File: config.mk
export PLATFORM = asap7
export DESIGN_NAME = seg7_result_display
export DESIGN_NICKNAME = d
export VERILOG_FILES = /design/src/rtl/seg7_result_display.sv
export SDC_FILE = /design/constraint.sdc
export NUM_CORES = 1
export LEC_CHECK = 0
export ABC_AREA = 1
export BUFFER_PORTS_ARGS = -buffer_cell BUFx2_ASAP7_75t_R
export CAP_MARGIN = 0
export CORE_UTILIZATION = 50
export CORNER = BC
export DETAILED_ROUTE_END_ITERATION = 16
export GPL_TIMING_DRIVEN = 0
export PLACE_DENSITY = 0.78
export SYNTH_ARGS = -nofsm -noshare
export SYNTH_HDL_FRONTEND = slang
export SYNTH_SLANG_ARGS = --single-unit
File: constraint.sdc
# times in ps, capacitances in fF
create_clock -name clk -period 480 [get_ports clk]
set_input_delay 72 -clock clk [delete_from_list [all_inputs] [get_ports clk]]
set_output_delay 72 -clock clk [all_outputs]
set_load 2 [all_outputs]
File: src/rtl/seg7_result_display.sv
// seg7_result_display
//   Captures the MLP accumulator result on each accepted valid strobe and
//   shows one 16-bit half of it as four hex digits on a multiplexed
//   common-anode seven-segment display.
//
// Parameters
//   CLOCK_FREQ   : clock frequency in Hz
//   DIGIT_HZ     : digit-advance rate; DIV = CLOCK_FREQ/DIGIT_HZ cycles per dwell (DIV >= 4)
//   BLANK_CYCLES : anode-off cycles at the start of each dwell (0 <= BLANK_CYCLES < DIV)
//
// Ports
//   clk             : system clock
//   rst_n           : asynchronous active-low reset
//   value_i         : signed accumulator value, displayed as raw hex
//   value_valid_i   : single-cycle capture strobe
//   page_sel_i      : 0 = show bits [15:0], 1 = show bits [31:16]
//   freeze_i        : 1 = ignore capture strobes
//   blank_i         : 1 = all anodes off
//   seg_o           : cathodes, active-low, [0]=CA .. [6]=CG
//   dp_o            : decimal point, active-low (upper-page marker on digit 0)
//   an_o            : anodes, active-low, [0] = rightmost digit
//   captured_o      : sticky, set by the first accepted capture
//   capture_count_o : number of accepted captures, wraps 255 -> 0
module seg7_result_display #(
    parameter int CLOCK_FREQ   = 100_000_000,
    parameter int DIGIT_HZ     = 1000,
    parameter int BLANK_CYCLES = 16
) (
    input  logic               clk,
    input  logic               rst_n,
    input  logic signed [31:0] value_i,
    input  logic               value_valid_i,
    input  logic               page_sel_i,
    input  logic               freeze_i,
    input  logic               blank_i,
    output logic        [6:0]  seg_o,
    output logic               dp_o,
    output logic        [3:0]  an_o,
    output logic               captured_o,
    output logic        [7:0]  capture_count_o
);

    localparam int DIV = CLOCK_FREQ / DIGIT_HZ;
    localparam int PW  = (DIV > 1) ? $clog2(DIV) : 1;
    localparam logic [PW-1:0] PRESC_TERM = PW'(DIV - 1);
    localparam logic [PW-1:0] BLANK_END  = PW'(BLANK_CYCLES);

    // Standard hex font, active-low, bit order {CG,CF,CE,CD,CC,CB,CA}.
    function automatic logic [6:0] hex_font(input logic [3:0] nib);
        logic [6:0] s;
        case (nib)
            4'h0:    s = 7'b1000000;
            4'h1:    s = 7'b1111001;
            4'h2:    s = 7'b0100100;
            4'h3:    s = 7'b0110000;
            4'h4:    s = 7'b0011001;
            4'h5:    s = 7'b0010010;
            4'h6:    s = 7'b0000010;
            4'h7:    s = 7'b1111000;
            4'h8:    s = 7'b0000000;
            4'h9:    s = 7'b0010000;
            4'hA:    s = 7'b0001000;
            4'hB:    s = 7'b0000011;
            4'hC:    s = 7'b1000110;
            4'hD:    s = 7'b0100001;
            4'hE:    s = 7'b0000110;
            default: s = 7'b0001110;
        endcase
        return s;
    endfunction

    logic signed [31:0] cap_q, cap_d;
    logic               captured_q, captured_d;
    logic        [7:0]  count_q, count_d;
    logic     [PW-1:0]  presc_q, presc_d;
    logic        [1:0]  idx_q, idx_d;
    logic        [6:0]  seg_q, seg_d;
    logic               dp_q, dp_d;
    logic        [3:0]  an_q, an_d;

    logic               accept;
    logic               presc_term;
    logic               dark;
    logic       [15:0]  half;
    logic        [3:0]  nib;

    always_comb begin
        accept     = value_valid_i & ~freeze_i;
        presc_term = (presc_q == PRESC_TERM);

        // Capture path: last accepted strobe wins, freeze leaves everything alone.
        cap_d      = accept ? value_i : cap_q;
        captured_d = captured_q | accept;
        count_d    = accept ? count_q + 8'd1 : count_q;

        // Prescaler and digit index; the index steps on the terminal count.
        presc_d    = presc_term ? '0 : presc_q + PW'(1);
        idx_d      = presc_term ? idx_q + 2'd1 : idx_q;

        // Outputs are built from the pre-edge state, so a capture or index
        // change that lands at edge N appears on the pins at edge N+1.
        half       = page_sel_i ? cap_q[31:16] : cap_q[15:0];
        nib        = half[{idx_q, 2'b00} +: 4];
        seg_d      = hex_font(nib);
        dp_d       = ~(page_sel_i & (idx_q == 2'd0));

        // Anti-ghosting blank at dwell start, user blank, and nothing shown
        // until a first result exists.
        dark       = (presc_q < BLANK_END) | blank_i | ~captured_q;
        an_d       = dark ? 4'b1111 : ~(4'b0001 << idx_q);
    end

    always_ff @(posedge clk or negedge rst_n) begin
        if (!rst_n) begin
            cap_q      <= '0;
            captured_q <= 1'b0;
            count_q    <= 8'd0;
            presc_q    <= '0;
            idx_q      <= 2'd0;
            seg_q      <= 7'b1111111;
            dp_q       <= 1'b1;
            an_q       <= 4'b1111;
        end else begin
            cap_q      <= cap_d;
            captured_q <= captured_d;
            count_q    <= count_d;
            presc_q    <= presc_d;
            idx_q      <= idx_d;
            seg_q      <= seg_d;
            dp_q       <= dp_d;
            an_q       <= an_d;
        end
    end

    assign seg_o           = seg_q;
    assign dp_o            = dp_q;
    assign an_o            = an_q;
    assign captured_o      = captured_q;
    assign capture_count_o = count_q;

endmodule

# Word-level counts from Yosys, hierarchy flattened
# Memories as Yosys holds them, arrays and structs flattened. A register that Yosys moved wholly into a read port is not among the register bits.
# Index checks and enable logic that the tools add are counted.
dict set report totals {
  register_bits 65
  mem_bits_ro 112
  output_inout_bits 21
  memories 1
}
# name depth word_bits read_ports rd_clocked_by_memory_dff wr line_no
set mem_list {}
lappend mem_list {{(no name shown)} 16 7 1 1 0 51} ;# case (nib)
dict set report op_classes {
  addsub 3
  order_cmp 1
  eq_ne 1
  shift 2
  mux 3
  bitwise 9
  reduce_logical 2
}
# cell count
set op_table {}
lappend op_table {{17-bit by 1-bit adder with 17-bit output (second input constant)} 1}
lappend op_table {{17-bit equality test (second input constant)} 1}
lappend op_table {{17-bit by 5-bit less-than comparator with 1-bit output (second input constant)} 1}
lappend op_table {{17-bit two-way mux} 1}
lappend op_table {{16-bit two-way mux} 1}
lappend op_table {{16-bit by 5-bit indexed part select with 4-bit output} 1}
lappend op_table {{8-bit by 1-bit adder with 8-bit output (second input constant)} 1}
lappend op_table {{4-bit two-way mux} 1}
lappend op_table {{4-bit inverter} 1}
lappend op_table {{1-bit by 2-bit << shifter with 4-bit output (first input constant)} 1}
lappend op_table {{1-bit inverter} 3}
lappend op_table {{1-bit OR} 3}
lappend op_table {{2-bit by 1-bit adder with 2-bit output (second input constant)} 1}
lappend op_table {{1-bit bitwise AND} 2}
lappend op_table {{2-bit zero test} 1}
lappend op_table {{1-bit zero test} 1}

# Longest topological paths before layout
# Gate-level depths: netlist of run 1.
dict set report logic_depth {
  word_depth 4
  depth_mapped 11
}

# Worst setup path after synthesis of run 1
# OpenSTA, ideal clock, no wires.
dict set report synth_timing {
  kind {input -> register}
  start {in page_sel_i}
  end {reg seg_q[1] (netlist: seg_o[1])}
  setup_ps 14.9
  arrival_ps 207.2
  required_ps 465.1
  slack_ps 257.9
  cell_stages 10
  cell_sequence {BUFx6f -> BUFx12f -> NAND2x1 -> NAND3x1 -> NAND2x1 -> NOR2x2 -> AND2x4 -> NOR2x2 -> NAND2x2 -> NAND2x2}
}
dict set report synth_between {
  elab_chain_cells 2
}
# element line_no
set synth_rtl {}
lappend synth_rtl {{start: declaration} 33} ;# input logic page_sel_i,
lappend synth_rtl {{16-bit two-way mux} 102} ;# half = page_sel_i ? cap_q[31:16] : cap_q[15:0];
lappend synth_rtl {{16-bit by 5-bit indexed part select with 4-bit output} 103} ;# nib = half[{idx_q, 2'b00} +: 4];
lappend synth_rtl {{end: declaration} 77} ;# logic [6:0] seg_q, seg_d;
# Every way passes these cells.
# A chain may end at the register's enable or synchronous reset.

# Worst setup path after layout of run 1
dict set report layout_timing {
  start {reg idx_q[1]}
  end {reg seg_q[1] (netlist: seg_o[1])}
}
dict set report layout_between {
  elab_chain_cells 1
}
# element line_no
set layout_rtl {}
lappend layout_rtl {{start: declaration} 76} ;# logic [1:0] idx_q, idx_d;
lappend layout_rtl {{start signal: assignment} 128} ;# idx_q <= idx_d;
lappend layout_rtl {{16-bit by 5-bit indexed part select with 4-bit output} 103}
# Every way passes these cells.

==> flow_metrics.tcl, run 1 <==
set metrics [dict create \
    critical_path_class "reg -> reg" \
    p_leak_nw 34.0 \
    drive_gt1_frac 0.244 \
    fmax_mhz 4430 \
    insertion_delay_ps 47 \
    worstPathMaxFanout 10 \
    initial_utilization 0.513 \
    die_x_microns 12.8 \
    timing.slew.headroom 0.221 \
    hold_class "in -> reg" \
    dp_cells 607 \
    htree_levels 3 \
    firstDrtPassIters 3 \
    power_frac_comb 0.294 \
    diodes 0 \
    clkTransAtPathRegs_ps 18 \
    cts_setup_buffers 0 \
    seqPwrFrac 0.433 \
    cts_resized 0 \
    grt_pass1_wl_microns 1620 \
    cts_buffer_depth 2 \
    drt-initial-drc-count 93 \
    clkSinkCount 72 \
    grt_max_degree 73 \
    num_vias 3683 \
    fin_crit_sh 0.470 \
    dieArea_sq_um 163 \
    start_kind "flop" \
    pwr-share-clk 0.273 \
    dp_slack_ps 228 \
    synth_warnings 1 \
    gr-total-overflow 0 \
    drv_cap 0 \
    worst_pin_slew_ps 249 \
    switchingPower_mw 0.198 \
    area_delta_synth_final_pct 19.7 \
    avgSynthCellArea_sq_um 0.145 \
    final_nets 578 \
    period_needed_ps 226 \
    post_drt_wl_per_cell_microns 1.55 \
    crit_arrival_ps 259 \
    syn-cell-area_sq_um 58.1 \
    rsz0062_at_grt "false" \
    critPathCaptureType "flop" \
    gp_congestion 0.523 \
    synth_seq_area_share 0.470 \
    maxSlewViolCount 0 \
    p_total_mw 0.552 \
    ant_nets 0 \
    ir_drop_v 0.00273 \
    finalSetupViolCount 0 \
    powerDensity_nw_per_um2 7940 \
    min-delay-start "freeze_i" \
    timing.rr.start "idx_q[1]" \
    required_ps 514 \
    vias_per_cell 5.91 \
    port_buffers 58 \
    die_h_microns 12.8 \
    num_io_pins 59 \
    p_int_mw 0.354 \
    cts-root-buf "BUFx4" \
    postCtsHoldBufs 0 \
    synth.distinct_cells 25 \
    layout_common_cells "NOR2x1 (72), DFFASRHQNx1 (72), TIEHIx1 (72)" \
    fin_tns_setup_ps 0 \
    setup_ws_ps 254 \
    cts_tree "built" \
    core_area_sq_um 113 \
    cts_buffers 9 \
    grt_pass1_vias 3531 \
    num_rows 39 \
    power.share.switching 0.359 \
    finalWirelength_microns 966 \
    final-hold-violation-count 0 \
    finalClockSkew_ps 2.98 \
    worstSetupStartpoint "idx_q[1]" \
    status "completed" \
    ys_ff_latch 72 \
    gr-usage-all-layers 0.0771 \
    hpwl_microns 744 \
    route.detailed.drc 0 \
    layoutNonFillerInstCount 623 \
    netlist_instances 400 \
]
[synth_stat cells, drive strengths merged]
library cell | number | area [sq um]
AND2 | 12 | 1.17
AND3 | 16 | 1.40
AND4 | 8 | 0.816
AND5 | 3 | 0.350
AO21 | 38 | 3.32
AOI21 | 5 | 0.583
AOI211 | 2 | 0.350
BUF | 12 | 1.28
DFFASRHQN | 72 | 27.3
INV | 48 | 2.13
NAND2 | 62 | 5.66
NAND3 | 13 | 2.08
NOR2 | 79 | 7.32
NOR3 | 2 | 0.321
OA21 | 3 | 0.306
OAI21 | 5 | 0.583
TIEHI | 1 | 0.0437
XNOR2 | 2 | 0.321
XOR2 | 17 | 2.73
[state kept, by name, summed over array words and instances (netlist names)]
| signal | cells |
|---|---|
| capture_count_o | 8 |
| dp_o | 1 |
| seg_o | 7 |
| idx_q | 2 |
| cap_q | 32 |
| an_o | 4 |
| presc_q | 17 |
| captured_o | 1 |
[metrics by stage]
step | util | hold slack [ps] | instance area [sq um]
floorplan | - | 35.1 | 61.2
global placement | 0.598 | 36.8 | 67.7
detailed placement | 0.598 | 37.2 | 67.7
CTS | 0.614 | 28.7 | 69.5
global route | 0.614 | 27.9 | 69.5
finish | 0.614 | 29.8 | 69.5
[path summary, 6_finish.rpt]
kind | to | slack, ps | depth (start not counted)
max | seg_o[1] | 254 | 9
max in group asynchronous | seg_o[6] | 309 | 1
max reg2reg | seg_o[1] | 254 | 9
min | captured_o | 30 | 2
min reg2reg | presc_q[0] | 36 | 0
min in group asynchronous | capture_count_o[6] | 72 | 1
[layer usage]
metal	global-route usage	part of all wire	wire, microns
M2	0.168	0.37	358
M3	0.152	0.50	484
M4	0.0236	0.081	78
M5	0.0369	0.047	45
M6	0	0	0
M7	0	0	0
[cells by family (layout without fill, tap and decap cells)]
logic type,Yosys count,after routing,synth area share
simple gates,195,195,0.329
other cells,1,72,0.000753
buf+inv,60,134,0.0588
compound gates,53,53,0.0886
xor+xnor,19,19,0.0525
flops,72,72,0.470
[cell type report]
type	count	area (sq um)
clock buffer	10	1.09
clock inverter	6	0.714
timing repair buffer	58	4.23
multi-input combinational	267	27.3
sequential	72	27.3
inverter	48	2.13
tap	78	2.27
tie	72	3.15
fill	626	43.7
buffer	12	1.28
[power by group through the flow]
stage                     clock (mW)  sequential [mW]  combinational, mW
after floorplan                    0            0.241              0.125
after global placement             0            0.244              0.162
after detailed placement           0            0.244              0.163
after CTS                      0.152            0.239              0.164
after global routing           0.158            0.241              0.171
final                          0.150            0.239              0.162
[worst max-delay path, stage by stage, from the launching register on]
cell and delay, ps:
DFFASRHQNx1 58, INVx1 26, NOR2x2 23, NAND3x1 15, NAND2x1 11, NOR2x2 25, NOR2x2 17, NOR2x1 12
NAND2x1 11, NAND2x2 10
No activity file was read; power rests on OpenSTA's default activity.
==> inputs of run 2 (changes only) <==
--- a/config.mk
+++ b/config.mk
@@ -12,7 +12,7 @@
 export CORNER = BC
 export DETAILED_ROUTE_END_ITERATION = 16
 export GPL_TIMING_DRIVEN = 0
-export PLACE_DENSITY = 0.78
+export PLACE_DENSITY = 0.81
 export SYNTH_ARGS = -nofsm -noshare
 export SYNTH_HDL_FRONTEND = slang
 export SYNTH_SLANG_ARGS = --single-unit
==> constraint.sdc (replaced) <==
# times in ps, capacitances in fF
create_clock -name clk -period 185 [get_ports clk]
set_input_delay 27.75 -clock clk [delete_from_list [all_inputs] [get_ports clk]]
set_output_delay 27.75 -clock clk [all_outputs]
set_load 2 [all_outputs]
==> flow_metrics.tcl, run 2 (synthesized netlist as in run 1, its figures left out) <==
set metrics [dict create \
    power_frac_comb 0.315 \
    p_int_mw 0.986 \
    slowest_delay_ps 49 \
    clkTransAtPathRegs_ps 18 \
    initial_utilization 0.513 \
    worstPathMaxFanout 7 \
    dieArea_sq_um 163 \
    required_ps 219 \
    num_io_pins 59 \
    layout_common_cells "BUFx2 (102), DFFASRHQNx1 (72), TIEHIx1 (72)" \
    gp_congestion 0.540 \
    drv_cap 0 \
    rsz0062_at_grt "true" \
    hold_class "in -> reg" \
    fmax_mhz 5080 \
    hpwl_microns 777 \
    critical_path_class "reg -> reg" \
    fin_crit_sh 1.06 \
    final_core_util 0.666 \
    area_delta_synth_final_pct 29.8 \
    status "finished with violations" \
    power.share.switching 0.347 \
    cts_buffer_depth 2 \
    port_buffers 58 \
    violations "setup timing" \
    grt_pass1_vias 3928 \
    final_nets 640 \
    seqPwrFrac 0.412 \
    grtUsagem3 0.178 \
    finalSetupViolCount 7 \
    switchingPower_mw 0.524 \
    cts_tree "built" \
    worstHoldPathCells 3 \
    crit_arrival_ps 230 \
    final_common_cell "BUFx2" \
    timing.slew.headroom 0.113 \
    die_h_microns 12.8 \
    vias_per_cell 5.86 \
    regMostFlops "cap_q" \
    slowest_stage "DFFASRHQNx1" \
    path_cells "BUFx6f > AND2x4 > AND3x1 > NOR2x1 > NAND2x2 > NAND2x1 > NOR2x1 > NOR2x1 > NAND2x1" \
    clkSinkCount 72 \
    grt-busiest-layer "M2" \
    drive_gt1_frac 0.344 \
    period_needed_ps 197 \
    m4_usage 0.0214 \
    powerDensity_nw_per_um2 20000 \
    num_vias 4016 \
    p_leak_nw 39.6 \
    start_kind "flop" \
    fin_tns_setup_ps -57.5 \
    reg2regPathDepth 9 \
    cts_buffers 9 \
    setup_ws_ps -11.7 \
    final_area_sq_um 75.3 \
    critPathCaptureType "flop" \
    ir_drop_v 0.00687 \
    post_drt_wl_per_cell_microns 1.56 \
    grt_pass1_wl_microns 1800 \
    core_area_sq_um 113 \
    largest_reg_flops 32 \
    final-hold-violation-count 0 \
    cts-root-buf "BUFx4" \
    gr-usage-all-layers 0.0852 \
    crit_top_cell "NOR2x1" \
    finalClockSkew_ps 2.66 \
    firstDrtPassIters 4 \
    ant_nets 0 \
    grt.m2_usage 0.181 \
    diodes 0 \
    route.detailed.drc 0 \
    worst_pin_slew_ps 284 \
    gr-total-overflow 0 \
    htree_levels 3 \
    maxSlewViolCount 0 \
    finalWirelength_microns 1070 \
    die_x_microns 12.8 \
    fillers 567 \
    insertion_delay_ps 47 \
    drt-initial-drc-count 95 \
    grt_max_degree 73 \
    post_dp_cell_area_sq_um 68.0 \
    pwr-share-clk 0.273 \
    num_rows 39 \
]
==> run 2: changes by cell type in the layout (fill, tap and decap cells not counted), moves of 3 or more <==
cell,before,now
INVx1,46,43
BUFx6f,3,6
INVx2,2,5
BUFx2,66,102
NOR2x2,7,13
NAND2x1,58,54
BUFx3,0,23
NOR2x1,72,67
NAND2x2,4,8
==> run 2: path summary, 6_finish.rpt <==
check,slack (ps),endpoint,start
hold / removal,4,cap_q[19],value_i[19]
max in group asynchronous,64,an_o[1],rst_n
min in group asynchronous,18,cap_q[21],rst_n
setup / recovery,-12,seg_o[3],idx_q[1]
setup reg to reg,-12,seg_o[3],idx_q[1]
hold reg to reg,46,presc_q[0],presc_q[0]
==> run 2: routing by layer <==
metal | wire length [microns] | up-vias
M2 | 370 | 2161
M5 | 44 | 0
M1 | - | 1585
M7 | 0 | -
M4 | 90 | 46
M6 | 0 | 0
M3 | 560 | 224
==> run 2: power by group through the flow <==
| stage | Clock (mW) | Sequential, mW | Combinational (mW) |
|---|---|---|---|
| 4_1_cts | 0.415 | 0.623 | 0.461 |
| 5_1_grt | 0.435 | 0.627 | 0.499 |
| 6_report | 0.412 | 0.622 | 0.476 |
| 3_3_place_gp | 0 | 0.632 | 0.423 |
| 3_5_place_dp | 0 | 0.634 | 0.429 |
| 2_1_floorplan | 0 | 0.624 | 0.327 |
==> run 2: final cells by class <==
| type | count | area [sq um] | share of cell area |
|---|---|---|---|
| multi-input cells | 268 | 28.2 | 0.375 |
| flip-flops and latches | 72 | 27.3 | 0.362 |
| repair buffers | 119 | 9.16 | 0.122 |
| tie cells | 72 | 3.15 | 0.0418 |
| well taps | 78 | 2.27 | 0.0302 |
| inverters | 48 | 2.17 | 0.0288 |
| clock buffers | 12 | 1.40 | 0.0186 |
| plain buffers | 12 | 1.36 | 0.0180 |
| clock inverters | 4 | 0.321 | 0.00426 |
==> run 2: critical path: cells and delay by family (launching register included) <==
kind,cells,cell delay (ps)
DFF,1,49
and+or+nand+nor,8,111
buffers and inverters,1,18
==> run 2: through the flow <==
step / instances / power (mW) / hold slack (ps) / setup WS [ps]
final: 685 / 1.51 / 3.57 / -11.7
after global routing: 685 / 1.56 / 0.822 / -16.5
after floorplan: 471 / 0.951 / 1.96 / -13.0
after detailed placement: 607 / 1.06 / 37.1 / -26.5
after global placement: 607 / 1.06 / 36.5 / -23.3
after CTS: 677 / 1.50 / 2.05 / -10.6
==> run 2: repair_timing <==
item / in CTS / in global routing
setup buffers: 17 / 8
hold endpoints to repair: 36 / 0
pin swaps: 18 / 19
endpoints found under the setup margin: 14 / 13
cloned: 1 / 0
hold buffers: 36 / 0
gates resized for setup: 7 / 3
==> inputs of run 3 (changes only) <==
==> constraint.sdc (replaced) <==
# times in ps, capacitances in fF
create_clock -name clk -period 170 [get_ports clk]
set_input_delay 25.5 -clock clk [delete_from_list [all_inputs] [get_ports clk]]
set_output_delay 25.5 -clock clk [all_outputs]
set_load 2 [all_outputs]
==> flow_metrics.tcl, run 3 (synthesized netlist as in run 1, its figures left out) <==
set metrics [dict create \
    status "finished with violations" \
    critPathCaptureType "flop" \
    slowest_delay_ps 52 \
    cp_top_family "simple AND/OR/NAND/NOR gates" \
    gp_congestion 0.555 \
    num_rows 39 \
    drive_gt1_frac 0.375 \
    route.detailed.drc 0 \
    die_h_microns 12.8 \
    path_cells "BUFx3 > AND2x4 > AND3x1 > NOR2x1 > NAND2x2 > NOR2x2 > NOR2x1 > NAND2x1 > NAND2x2" \
    p_total_mw 1.63 \
    dieArea_sq_um 163 \
    htree_levels 3 \
    final_core_util 0.687 \
    powerDensity_nw_per_um2 21000 \
    gr-total-overflow 0 \
    final_common_cell "BUFx2" \
    worstPathMaxFanout 6 \
    rsz0062_at_grt "true" \
    core_area_sq_um 113 \
    cts_tree "built" \
    start_kind "flop" \
    diodes 0 \
    setup_ws_ps -29.5 \
    slowest_stage "DFFASRHQNx1" \
    hpwl_microns 777 \
    finalClockSkew_ps 3.42 \
    maxSlewViolCount 0 \
    layout_common_cells "BUFx2 (107), DFFASRHQNx1 (72), TIEHIx1 (72)" \
    timing.slew.headroom 0.0543 \
    cts_buffer_depth 2 \
    die_x_microns 12.8 \
    p_leak_nw 42.3 \
    grt_max_degree 73 \
    crit_arrival_ps 232 \
    cts_buffers 9 \
    required_ps 203 \
    regMostFlops "cap_q" \
    gr-usage-all-layers 0.0856 \
    finalWirelength_microns 1100 \
    final-hold-violation-count 0 \
    vias_per_cell 5.87 \
    dp_slack_ps -42.5 \
    fillers 551 \
    num_vias 4089 \
    cts-root-buf "BUFx4" \
    finalSetupViolCount 17 \
    worst_pin_slew_ps 303 \
    critical_path_class "reg -> reg" \
    drt-initial-drc-count 99 \
    final_nets 655 \
    fmax_mhz 5010 \
    period_needed_ps 200 \
    hold_class "in -> reg" \
    port_buffers 58 \
    clkSinkCount 72 \
    ant_nets 0 \
    ir_drop_v 0.0128 \
    initial_utilization 0.513 \
    cp_num_buf_inv 1 \
    largest_reg_flops 32 \
    clkTransAtPathRegs_ps 17 \
    grt_pass1_vias 4033 \
    area_delta_synth_final_pct 34.0 \
    post_drt_wl_per_cell_microns 1.58 \
    insertion_delay_ps 47 \
    fin_tns_setup_ps -278 \
    violations "setup timing" \
    fin_crit_sh 1.17 \
    num_io_pins 59 \
    firstDrtPassIters 3 \
    drv_cap 0 \
    grt_pass1_wl_microns 1840 \
]
## run 3: cell count changes in the layout (fill, tap and decap cells not counted), sizes merged
| cell | change |
|---|---|
| INV | -2 |
| BUF | +14 |
## run 3: area by class of cell
type | count | area (sq um) | share of cell area
Multi-Input combinational cell | 268 | 29.3 | 0.376
Timing Repair Buffer | 134 | 10.7 | 0.138
Clock buffer | 11 | 1.33 | 0.0171
Buffer | 12 | 1.36 | 0.0174
Tap cell | 78 | 2.27 | 0.0292
Clock inverter | 2 | 0.190 | 0.00244
Sequential cell | 72 | 27.3 | 0.351
Inverter | 48 | 2.20 | 0.0283
Tie cell | 72 | 3.15 | 0.0405
## run 3: path summary, 6_finish.rpt
path | startpoint | to | slack, ps | depth (start not counted)
max | idx_q[1] | seg_o[1] | -30 | 9
min | value_i[25] | cap_q[25] | 2 | 3
max reg2reg | idx_q[1] | seg_o[1] | -30 | 9
min reg2reg | presc_q[0] | presc_q[0] | 46 | 1
max in group asynchronous | rst_n | seg_o[6] | 24 | 1
min in group asynchronous | rst_n | cap_q[20] | 13 | 1
## run 3: tightest hold or removal path: cells and delay by family
family          cells  cell delay, ps
buf+inv             2              22
compound gates      1              14
## run 3: timing repair
item | 4_1_cts | 5_1_grt
hold buffers | 35 | 7
gates cloned | 2 | 0
endpoints found under the hold margin | 33 | 7
pin swaps | 23 | 12
resized for setup | 11 | 13
setup buffers | 28 | 5
setup endpoints to repair | 25 | 25
## run 3: where the power goes
group	internal (mW)	switching (mW)	leakage, nW
logic	0.265	0.272	32.9
registers	0.608	0.0680	8.17
clock network	0.200	0.216	1.21
## run 3: metrics by stage
stage / std cells / cell area, sq um / hold WS, ps
2_1_floorplan: 471 / 62.0 / -0.292
3_3_place_gp: 607 / 68.5 / 34.4
3_5_place_dp: 607 / 68.5 / 35.1
4_1_cts: 685 / 76.1 / 0.807
5_1_grt: 697 / 77.8 / 0.0493
6_report: 697 / 77.8 / 2.13
## run 3: layer usage
| metal | wire length (microns) | global-route usage |
|---|---|---|
| M3 | 558 | 0.170 |
| M7 | 0 | 0 |
| M6 | 0 | 0 |
| M4 | 101 | 0.0245 |
| M2 | 407 | 0.197 |
| M5 | 33 | 0.0291 |
